$ cat config.mk
export PLATFORM = ihp-sg13g2
export DESIGN_NAME = mac_pipe_acc
export DESIGN_NICKNAME = d
export VERILOG_FILES = /design/src/rtl/mac_pipe_acc.sv
export SDC_FILE = /design/constraint.sdc
export NUM_CORES = 1
export LEC_CHECK = 0
export ABC_AREA = 0
export BUFFER_PORTS_ARGS = -buffer_cell sg13g2_buf_2
export CAP_MARGIN = 20
export CORE_MARGIN = 18
export CORE_UTILIZATION = 67
export CTS_CLUSTER_DIAMETER = 40
export DETAILED_ROUTE_END_ITERATION = 16
export PLACE_DENSITY = 0.95
export SKIP_LAST_GASP = 1
export SYNTH_ARGS = -nofsm -noshare
export SYNTH_HDL_FRONTEND = slang
export SYNTH_SLANG_ARGS = --single-unit
$ cat constraint.sdc
create_clock -name C -period 3.5 [get_ports C]
set_input_delay 0.35 -clock C [delete_from_list [all_inputs] [get_ports C]]
set_output_delay 0.35 -clock C [all_outputs]
set_load 0.02 [all_outputs]
$ cat src/rtl/mac_pipe_acc.sv
// mac_pipe_acc: valid-qualified 3-stage multiply-add / frame accumulator.
// Mode 0 emits A*B+C per beat; mode 1 sums A*B over a frame with saturation.
module mac_pipe_acc #(
   parameter int P      = 8,
   parameter int ACC_W  = 24,
   parameter bit SIGNED = 1'b0
) (
   input  logic             C,
   input  logic             RST,
   input  logic             IN_VALID,
   input  logic             MODE,
   input  logic             FIRST,
   input  logic             LAST,
   input  logic [P-1:0]     A1,
   input  logic [P-1:0]     B1,
   input  logic [P-1:0]     C1,
   output logic             OUT_VALID,
   output logic [ACC_W-1:0] DATA_OUT,
   output logic             OVF
);

   logic                    v1_r, mode1_r, first1_r, last1_r;
   logic [P-1:0]            a1_r, b1_r, c1_r;
   logic                    v2_r, mode2_r, first2_r, last2_r;
   logic signed [2*P-1:0]   prod2_r;
   logic signed [P-1:0]     c2_r;
   logic [2*P-1:0]          a_x_s, b_x_s;
   logic [ACC_W-1:0]        prod_ext_s, c_ext_s, base_s, sat_val_s, acc_next_s, res_s;
   logic [ACC_W:0]          sum_s;
   logic                    sat_s, fovf_next_s, ovf_s, emit_s;
   logic [ACC_W-1:0]        acc_r;
   logic                    frame_ovf_r;
   logic                    v3_r, ovf3_r;
   logic [ACC_W-1:0]        res3_r;

   // Guard bit for the ACC_W+1 wide saturation sum: sign copy or zero.
   function automatic logic ext_bit(input logic [ACC_W-1:0] x);
      if (SIGNED) begin
         return x[ACC_W-1];
      end else begin
         return 1'b0;
      end
   endfunction

   // Stage 1: capture the input beat.
   always_ff @(posedge C) begin
      if (RST) begin
         v1_r     <= 1'b0;
         mode1_r  <= 1'b0;
         first1_r <= 1'b0;
         last1_r  <= 1'b0;
         a1_r     <= {P{1'b0}};
         b1_r     <= {P{1'b0}};
         c1_r     <= {P{1'b0}};
      end else begin
         v1_r     <= IN_VALID;
         mode1_r  <= MODE;
         first1_r <= FIRST;
         last1_r  <= LAST;
         a1_r     <= A1;
         b1_r     <= B1;
         c1_r     <= C1;
      end
   end

   // Operands widened to 2P so the low 2P product bits are right for either signedness.
   assign a_x_s = {{P{SIGNED & a1_r[P-1]}}, a1_r};
   assign b_x_s = {{P{SIGNED & b1_r[P-1]}}, b1_r};

   // Stage 2: product register.
   always_ff @(posedge C) begin
      if (RST) begin
         v2_r     <= 1'b0;
         mode2_r  <= 1'b0;
         first2_r <= 1'b0;
         last2_r  <= 1'b0;
         prod2_r  <= {(2*P){1'b0}};
         c2_r     <= {P{1'b0}};
      end else begin
         v2_r     <= v1_r;
         mode2_r  <= mode1_r;
         first2_r <= first1_r & mode1_r;
         last2_r  <= last1_r & mode1_r;
         prod2_r  <= a_x_s * b_x_s;
         c2_r     <= c1_r;
      end
   end

   // Extend product and addend to the accumulator width.
   always_comb begin
      if (SIGNED) begin
         prod_ext_s = ACC_W'(prod2_r);
         c_ext_s    = ACC_W'(c2_r);
      end else begin
         prod_ext_s = ACC_W'($unsigned(prod2_r));
         c_ext_s    = ACC_W'($unsigned(c2_r));
      end
   end

   // Stage 3 datapath: multiply-add or saturating accumulate.
   always_comb begin
      base_s      = {ACC_W{1'b0}};
      sum_s       = {(ACC_W+1){1'b0}};
      sat_s       = 1'b0;
      sat_val_s   = {ACC_W{1'b1}};
      acc_next_s  = acc_r;
      fovf_next_s = frame_ovf_r;
      res_s       = {ACC_W{1'b0}};
      ovf_s       = 1'b0;
      emit_s      = 1'b0;
      if (mode2_r) begin
         if (first2_r) begin
            base_s = {ACC_W{1'b0}};
         end else begin
            base_s = acc_r;
         end
         sum_s = {ext_bit(base_s), base_s} + {ext_bit(prod_ext_s), prod_ext_s};
         // Signed overflow shows up as the guard bit disagreeing with the result MSB.
         if (SIGNED) begin
            sat_s = sum_s[ACC_W] ^ sum_s[ACC_W-1];
            if (sum_s[ACC_W]) begin
               sat_val_s = {1'b1, {(ACC_W-1){1'b0}}};
            end else begin
               sat_val_s = {1'b0, {(ACC_W-1){1'b1}}};
            end
         end else begin
            sat_s     = sum_s[ACC_W];
            sat_val_s = {ACC_W{1'b1}};
         end
         if (sat_s) begin
            acc_next_s = sat_val_s;
         end else begin
            acc_next_s = sum_s[ACC_W-1:0];
         end
         fovf_next_s = (frame_ovf_r & ~first2_r) | sat_s;
         res_s       = acc_next_s;
         ovf_s       = fovf_next_s;
         emit_s      = last2_r;
      end else begin
         res_s  = prod_ext_s + c_ext_s;
         ovf_s  = 1'b0;
         emit_s = 1'b1;
      end
   end

   // Stage 3 registers: result, accumulator and sticky frame overflow.
   always_ff @(posedge C) begin
      if (RST) begin
         v3_r        <= 1'b0;
         res3_r      <= {ACC_W{1'b0}};
         ovf3_r      <= 1'b0;
         acc_r       <= {ACC_W{1'b0}};
         frame_ovf_r <= 1'b0;
      end else begin
         v3_r   <= v2_r & emit_s;
         res3_r <= res_s;
         ovf3_r <= ovf_s;
         if (v2_r & mode2_r) begin
            acc_r       <= acc_next_s;
            frame_ovf_r <= fovf_next_s;
         end
      end
   end

   // Output registers; data and flag hold between results.
   always_ff @(posedge C) begin
      if (RST) begin
         OUT_VALID <= 1'b0;
         DATA_OUT  <= {ACC_W{1'b0}};
         OVF       <= 1'b0;
      end else begin
         OUT_VALID <= v3_r;
         if (v3_r) begin
            DATA_OUT <= res3_r;
            OVF      <= ovf3_r;
         end
      end
   end

endmodule

Yosys cells after proc, flatten, opt, wreduce, memory -nomap -nowiden
Index checks and enable logic that the tools add are counted.

storage, ports and cells
  output and inout bits = 26
  input port bits = 30
  bits in registers = 133

cells by class
  bitwise logic cells = 8
  $mul = 1
  multiplexer cells = 5
  add/sub/neg operators = 2
  reduce and logical (&&, ||, !) cells = 2

operators with widths
  cell               count
  $mux W24           4
  $add A24 B16 Y25   1
  $add A16 B8 Y17    1
  $mul A8 B8 Y16     1
  $and A1 B1 Y1      5
  $not A1 Y1         2
  $reduce_and A2 Y1  1
  $reduce_or A2 Y1   1
  $mux W1            1
  $or A1 B1 Y1       1

Depth between registers and ports, before layout
Gate-level depths: netlist of run 1.

  depth after elaboration = 5
  gate-level depth with buffers = 18
  depth with buffers taken out = 14

Worst setup path before layout of run 1
No wires, ideal clock.

  path kind = register -> register
  start point = register b1_r[2]
  end point = register prod2_r[11]
  data arrival time = 2.030 ns
  library setup time = 0.124 ns
  period minus slack after synthesis = 2.154 ns
  required time = 3.376 ns
  path slack = 1.346 ns
  cell stages (with the launch flop) = 16
  path buffers = 1
  path through = dfrbpq_1 -> buf_16 -> nand2_2 -> xnor2_1 -> xnor2_1 -> xor2_1 -> o21ai_1 -> a221oi_1 -> xnor2_1 -> o21ai_1 -> a21oi_2 -> o21ai_1 -> o21ai_1 -> nand3b_1 -> a21o_1 -> a21oi_2

on the way
  longest elaborated chain between the ends = 1

RTL lines
  what                    line  text
  from (decl)             23    logic [P-1:0] a1_r, b1_r, c1_r;
  from (signal assigned)  53    b1_r <= {P{1'b0}};
  $mul A8 B8 Y16          84    prod2_r <= a_x_s * b_x_s;
  to (signal assigned)    77    prod2_r <= {(2*P){1'b0}};
  to (signal assigned)    84
  to (decl)               25    logic signed [2*P-1:0] prod2_r;

No other way between the ends.
A chain may end at the register's enable or synchronous reset.

Final worst setup path of run 1
  start point = register prod2_r[0]
  end point = register acc_r[19]

on the way
  longest elaborated chain between the ends = 2

RTL lines
  what                  line  text
  $add A24 B16 Y25      117   sum_s = {ext_bit(base_s), base_s} + {ext_bit(prod_ext_s), prod_ext_s};
  $mux W24              130   if (sat_s) begin
  to (signal assigned)  152   acc_r <= {ACC_W{1'b0}};
  to (signal assigned)  159   acc_r <= acc_next_s;
  to (decl)             31    logic [ACC_W-1:0] acc_r;

No other way between the ends.

==> key figures, run 1 <==
Run status
  – Run status: complete, but fails checks
  – Violated checks: max-fanout violations

Finish
  – Diodes inserted: 0
  – Fillers: between 900 and 1000
  – Utilization after layout: between 70% and 80%
  – FF+latch area: around 0.0065 mm^2
  – Footprint of the multi-input gates: a little under 0.009 mm^2
  – Nets@finish: approximately 1400
  – Finished Cell Area: 0.0191 mm^2
  – Layout cell share with drive strength beyond 1: under 10%
  – Area grow syn2layout: 16.0%

Power and ir drop
  – Combinational share of power: roughly 7.2%
  – Cell Int Power: 3.60 mW
  – Clock group share of total power: between 40% and 50%
  – Leak pwr: 460 nW
  – Reg power frac: 48.9%
  – Total power per unit cell area: 230 mW/mm^2
  – Peak supply drop: roughly 5000 uV
  – Net Sw Frac: 18.1%
  – Psw: around 0.80 mW

Detailed routing
  – Post-route ant nets: 0
  – Wirelength per Cell: about 22 um
  – Drt total wl: ~31 mm
  – DRT iter0 DRCs: between 600 and 700
  – DRC: 0
  – Vias per std cell: 6.10
  – DR pass1 iterations: 5
  – Via count: around 8500

Clock tree
  – Clk sinks: 133
  – Clk buf depth: 3
  – CTS root buffer: buf_8
  – CTS buffer count: between 40 and 50
  – Post-CTS setup buffers: 0
  – Worst skew pair latency: around 0.37 ns
  – Cts hold-fix bufs: 0
  – TritonCTS clock tree: built
  – Worst-path clk slew: 0.03 ns
  – Max H-tree Level: 5
  – Post-CTS Resized: 0

Floorplan
  – Row count: 41
  – Die Y: just under 200 um
  – Die Area: 0.0371 mm^2
  – Io pins: 56
  – DIE WIDTH: ~190 um
  – Tap cells: 0
  – Total core area: roughly 0.024 mm^2
  – Initial Util: 68.0%

Yosys
  – Ys flop type: dfrbpq_1
  – Synth unique cells: 33
  – Most instantiated cells after synthesis: 158 x nand2_1, 133 x dfrbpq_1, 120 x nor2_1
  – Synth top area share: 39.6%
  – Post-Syn Instances: roughly 1200
  – Leading cell types by total area after synthesis: dfrbpq_1 40%, xnor2_1 9.4%, nand2_1 7.0%
  – Seq/Total Area, Yosys: roughly two fifths
  – Mapped Avg Cell Area: 14.1 um^2
  – Area leader, netlist: dfrbpq_1
  – Most frequent cell after synthesis: nand2_1
  – Mapped cell area: approximately 0.016 mm^2
  – Post-synthesis register bit count: around 130
  – Warning count from the yosys run: 1

Setup path
  – Crit-path most repeated cell: a21oi_1
  – Crit path DAT: 3.02 ns
  – Slowest CP cell: nand3_1
  – Slowest cell delay on critical path: roughly 0.27 ns
  – Worst endpoint required time: about 3.7 ns
  – Cell chain of the critical path: buf_1, a22oi_1, or3_1, a21oi_1, a21oi_1, a21oi_1, o21ai_1, nand3b_1, a21oi_2, nand3_1, nor2b_1, buf_1, nor2_1, nor2b_1, nor3_1
  – R2r worst-path depth: 15
  – Type of element launching the critical path: register
  – CP endpoint kind: register
  – Critical Path Fanout Max: 8
  – R2R setup slack: 0.72 ns
  – Crit Path Category: reg2reg

Place
  – RePlAce Congestion: roughly 0.49
  – Total placed instance area: 0.0176 mm^2
  – DP Wirelength: approximately 21 mm
  – PortBufs: 55

STA
  – Minimum clock period: 2.78 ns
  – Max Fclk: 360 MHz
  – WHS: 0.132 ns
  – Period utilization: about four fifths
  – Final slew viol count: 0
  – Slew margin rel.: 86.4%
  – Max-fanout violation count: 1
  – Setup violations, final: 0
  – RSZ-0062 raised after global routing: no
  – Final setup TNS: 0 ns
  – Hold Vio Cnt, Final: 0
  – Slew @ Worst Pin: approximately 0.34 ns
  – Setup Skew: roughly 0.0069 ns

Global routing
  – Vias in the first global route: 8204
  – Initial antenna violation count: 0
  – Largest net degree at the start of global routing: 17
  – Gr ovfl total: 0
  – Global Route Usage Sum: around 11%
  – First-pass GRT wire length: about 50 mm

Flow run
  – Max-cap check violation count: 0

Worst hold path
  – Worst Hold Class: in2reg
  – Worst Hold Path Cells: 2
==> through the flow <==
| stage | power, mW | setup WS [ns] | instances |
|---|---|---|---|
| CTS | 4.40 | 0.758 | 1397 |
| global route | 4.53 | 0.393 | 1397 |
| global placement | 2.45 | 0.993 | 1343 |
| finish | 4.40 | 0.722 | 1397 |
| detailed placement | 2.46 | 0.825 | 1343 |
| floorplan | 2.42 | 1.35 | 1296 |
==> sequential cells by signal, summed over array words and instances, names as in the netlist, 8 cells and up <==
register  count
acc_r        24
a1_r          8
c1_r          8
res3_r       24
b1_r          8
prod2_r      16
c2_r          8
DATA_OUT     24
==> critical path: cells and delay by family (launching register included) <==
family / cells / cell delay, ns
AO/OA/AOI/OAI: 6 / 0.88
buffers and inverters: 2 / 0.38
flip-flops: 1 / 0.21
AND/OR/NAND/NOR: 7 / 1.18
==> final timing paths <==
path	from	endpoint
hold reg to reg	last1_r$_SDFF_PP0_	last2_r$_SDFF_PP0_
setup reg to reg	prod2_r[0]$_SDFF_PP0_	acc_r[19]$_SDFFE_PP0P_
hold / removal	B1[7]	b1_r[7]$_SDFF_PP0_
setup / recovery	prod2_r[0]$_SDFF_PP0_	acc_r[19]$_SDFFE_PP0P_
==> layer usage <==
layer | routed length [um] | GRT usage (%) | vias to the layer above
Metal1 | - | - | 4284
Metal2 | 16900 | 31.7 | 3734
Metal3 | 11100 | 14.5 | 500
Metal4 | 3230 | 1.72 | 10
Metal5 | 67 | 0 | -
==> power groups by stage <==
| stage | clock network [mW] | registers [mW] | logic (mW) |
|---|---|---|---|
| 6_report | 1.93 | 2.15 | 0.316 |
| 5_1_grt | 2.02 | 2.15 | 0.351 |
| 4_1_cts | 1.94 | 2.15 | 0.307 |
| 3_5_place_dp | 0 | 2.16 | 0.300 |
| 3_3_place_gp | 0 | 2.16 | 0.287 |
| 2_1_floorplan | 0 | 2.15 | 0.270 |
==> cell families after synthesis <==
logic type / share of synthesized area, %
and+or+nand+nor: 26.2
AOI/OAI and AO/OA: 15.5
DFF: 39.6
xor gates and xnor gates: 11.6
buffers and inverters: 6.72
muxes: 0.221
other: 0.0441
==> final cells by class <==
type | count | share of cell area, %
sequential | 133 | 34.1
multi-input combinational | 909 | 46.2
inverter | 36 | 1.03
clock inverter | 5 | 0.143
clock buffer | 49 | 7.88
timing repair buffer | 132 | 5.54
tie | 133 | 5.06
==> layout by cell type, fill, tap and decap left out, types with 16 or more instances in the layout <==
cell type | synthesis | final
a21o_1 | 20 | 20
a221oi_1 | 19 | 19
a21oi_1 | 110 | 110
xnor2_1 | 106 | 106
and2_1 | 21 | 21
buf_1 | 52 | 77
buf_2 | 15 | 55
nor2b_1 | 65 | 65
buf_16 | 2 | 16
nor2_1 | 120 | 120
a22oi_1 | 20 | 20
nand3_1 | 27 | 27
nand2_1 | 158 | 158
inv_1 | 36 | 41
nor3_1 | 26 | 26
buf_8 | 8 | 33
o21ai_1 | 83 | 83
dfrbpq_1 | 133 | 133
xor2_1 | 26 | 26
tiehi | 1 | 133
nand2b_1 | 49 | 49
Power figures use the tool's default switching activity.
==> inputs of run 2 (changes only) <==
--- a/config.mk
+++ b/config.mk
@@ -5,14 +5,14 @@
 export SDC_FILE = /design/constraint.sdc
 export NUM_CORES = 1
 export LEC_CHECK = 0
-export ABC_AREA = 0
+export ABC_AREA = 1
 export BUFFER_PORTS_ARGS = -buffer_cell sg13g2_buf_2
 export CAP_MARGIN = 20
 export CORE_MARGIN = 18
-export CORE_UTILIZATION = 67
+export CORE_UTILIZATION = 56
 export CTS_CLUSTER_DIAMETER = 40
 export DETAILED_ROUTE_END_ITERATION = 16
-export PLACE_DENSITY = 0.95
+export PLACE_DENSITY = 0.91
 export SKIP_LAST_GASP = 1
 export SYNTH_ARGS = -nofsm -noshare
 export SYNTH_HDL_FRONTEND = slang
==> constraint.sdc (replaced) <==
create_clock -name C -period 2.45 [get_ports C]
set_input_delay 0.245 -clock C [delete_from_list [all_inputs] [get_ports C]]
set_output_delay 0.245 -clock C [all_outputs]
set_load 0.02 [all_outputs]
==> key figures, run 2 <==
Finish
  – Finished Cell Area: a little under 0.02 mm^2
  – Layout cell share with drive strength beyond 1: between 10% and 20%
  – Commonest non-fill, non-tap cell in the layout: nand2_1
  – FF+latch area: 0.00654 mm^2
  – Leading cell types in the layout, fill and taps excluded: 159 x nand2_1, 138 x inv_1, 133 x tiehi
  – Nets@finish: between 1500 and 2000
  – Diodes inserted: 0
  – Fillers: around 1200
  – Footprint of the multi-input gates: around 0.0079 mm^2
  – Final Non-Filler Cells: roughly 1500
  – Area grow syn2layout: 21.3%
  – Top Registers: DATA_OUT (24), acc_r (24), res3_r (24)

Place
  – Post-place setup slack: roughly 0.038 ns
  – DP Wirelength: between 15 and 20 mm
  – PortBufs: between 50 and 60
  – Placed cell count: 1348
  – Total placed instance area: between 0.015 and 0.02 mm^2
  – RePlAce Congestion: 0.469

Yosys
  – Warning count from the yosys run: 1
  – Mapped cell area: about 0.016 mm^2
  – Synth top area share: a little over 40%
  – Area leader, netlist: dfrbpq_1
  – Mapped Avg Cell Area: between 10 and 15 um^2
  – Most frequent cell after synthesis: nand2_1
  – Post-Syn Instances: 1163
  – Synth unique cells: 32
  – Leading cell types by total area after synthesis: dfrbpq_1 41%, nand2_1 7.8%, a21oi_1 6.5%
  – Most instantiated cells after synthesis: 171 x nand2_1, 134 x inv_1, 133 x dfrbpq_1
  – Post-synthesis register bit count: ~130
  – Ys flop type: dfrbpq_1
  – Seq/Total Area, Yosys: 41.1%

Flow run
  – Max-cap check violation count: 0

STA
  – Hold Vio Cnt, Final: 0
  – Period utilization: 100%
  – Setup Skew: ~0.018 ns
  – Slew @ Worst Pin: around 0.25 ns
  – Slew margin rel.: roughly nine tenths
  – RSZ-0062 raised after global routing: yes
  – WHS: 0.0273 ns
  – Final slew viol count: 0
  – Minimum clock period: between 2 and 2.5 ns
  – Max-fanout violation count: 1
  – Max Fclk: a little over 400 MHz
  – Post-layout worst setup margin: -0.00768 ns
  – Setup violations, final: 2

Setup path
  – Critical Path Fanout Max: 6
  – R2R setup slack: -0.008 ns
  – Crit path capture: prod2_r[15]$_SDFF_PP0_
  – Worst setup startpoint: a1_r[1]$_SDFF_PP0_
  – RR Endpoint: prod2_r[15]$_SDFF_PP0_
  – CP endpoint kind: register
  – Worst endpoint required time: around 2.7 ns
  – Crit path DAT: 2.69 ns
  – RR Startpoint: a1_r[1]$_SDFF_PP0_
  – R2r worst-path depth: 21
  – Crit Path Category: reg2reg
  – Type of element launching the critical path: register

Detailed routing
  – Vias per std cell: approximately 5.6
  – Post-route ant nets: 0
  – Via count: just over 8000
  – Drt total wl: roughly 29 mm
  – DRC: 0
  – DRT iter0 DRCs: 441
  – DR pass1 iterations: 5
  – Wirelength per Cell: a little under 20 um

Clock tree
  – Clk buf depth: 3
  – Clk sinks: approximately 130
  – Max H-tree Level: 5
  – TritonCTS clock tree: built
  – Worst-path clk slew: around 0.03 ns
  – Worst skew pair latency: between 0.3 and 0.4 ns
  – CTS buffer count: ~50
  – CTS root buffer: buf_8

Power and ir drop
  – Peak supply drop: just under 10000 uV
  – Total power: about 6.3 mW
  – Leak pwr: 685 nW
  – Total power per unit cell area: ~330 mW/mm^2

Global routing
  – Initial antenna violation count: 0
  – First-pass GRT wire length: roughly 44 mm
  – Global Route Usage Sum: 8.73%
  – Gr ovfl total: 0
  – Vias in the first global route: approximately 7400
  – Largest net degree at the start of global routing: 17

Floorplan
  – Total core area: around 0.028 mm^2
  – Io pins: 56
  – Initial Util: between 50% and 60%
  – DIE WIDTH: a little over 200 um
  – Row count: 44
  – Die Y: ~200 um
  – Die Area: about 0.042 mm^2
  – Tap cells: 0

Run status
  – Violated checks: max-fanout violations, negative setup slack
  – Run status: complete, but fails checks

Worst hold path
  – Worst Hold Class: in2reg
  – Worst Hold Path Cells: 2
-- run 2: cell count changes after synthesis, moves of 19 or more --
cell and change:
inv_1 +98, xnor2_1 -47, nand2_2 +45, nand2b_1 -30, nand3_1 +29, o21ai_1 -24
buf_1 -23, nor2b_1 +20, a221oi_1 -19
-- run 2: power by group --
part,internal (mW),switching (mW),total (mW)
clock,1.94,0.821,2.76
sequential,3.05,0.0459,3.09
combinational,0.197,0.283,0.480
-- run 2: cell type report --
class                      count  share of cell area (%)
clock buffer                  49                    7.82
clock inverter                 5                   0.141
inverter                     142                    4.12
multi-input combinational    835                    41.1
sequential                   133                    34.0
tie                          133                    5.02
timing repair buffer         180                    7.86
-- run 2: worst min path at each step --
stage / start / to / slack [ns]
after detailed placement: c1_r[2]$_SDFF_PP0_ / c2_r[2]$_SDFF_PP0_ / 0.25
after CTS: B1[1] / b1_r[1]$_SDFF_PP0_ / 0.007
final: LAST / last1_r$_SDFF_PP0_ / 0.03
after floorplan: c1_r[0]$_SDFF_PP0_ / c2_r[0]$_SDFF_PP0_ / 0.25
after global routing: A1[1] / a1_r[1]$_SDFF_PP0_ / -0.002
after global placement: c1_r[1]$_SDFF_PP0_ / c2_r[1]$_SDFF_PP0_ / 0.25
-- run 2: per-layer routing --
| layer | GRT usage (%) | wire, um | vias up |
|---|---|---|---|
| Metal2 | 24.1 | 16100 | 3591 |
| Metal5 | 0 | 0 | - |
| Metal1 | - | - | 4242 |
| Metal3 | 12.0 | 10800 | 380 |
| Metal4 | 0.214 | 2210 | 0 |
-- run 2: cells by family (layout without fill, tap and decap cells) --
| kind of cell | count (synthesis) | in the layout | share of synthesized area, % |
|---|---|---|---|
| compound gates | 195 | 195 | 11.7 |
| other cells | 1 | 133 | 0.0458 |
| flops | 133 | 133 | 41.1 |
| xor+xnor | 94 | 94 | 8.61 |
| buf+inv | 194 | 376 | 9.47 |
| simple gates | 546 | 546 | 29.1 |
-- run 2: stage by stage --
stage	utilization, %	TNS [ns]
after floorplan	-	0
after global placement	60.7	0
after detailed placement	60.7	0
after CTS	66.4	0
after global routing	68.9	-2.39
final	68.9	-0.0137
-- run 2: critical path, cell delays in order (launching register included) --
cell      delay (ns)
dfrbpq_2        0.23
nand2_2         0.10
buf_1           0.09
o21ai_1         0.12
xnor2_1         0.15
nand2b_2        0.14
nand3_1         0.12
nand3_1         0.10
nand2_2         0.08
nor2_2          0.07
a21oi_2         0.05
o21ai_1         0.23
nand2_2         0.13
nand2_2         0.06
nand3_1         0.12
nand2_2         0.05
nand3_1         0.11
nand2_2         0.05
nand3_1         0.10
nand2_2         0.05
nand3_1         0.09
a21oi_1         0.09
-- run 2: timing repair --
item / CTS / global route
endpoints found under the setup margin: 1 / 49
endpoints found under the hold margin: 2 / 7
setup buffers: 0 / 66
gates resized for setup: 3 / 33
pin swaps: 1 / 48
hold buffers: 2 / 7
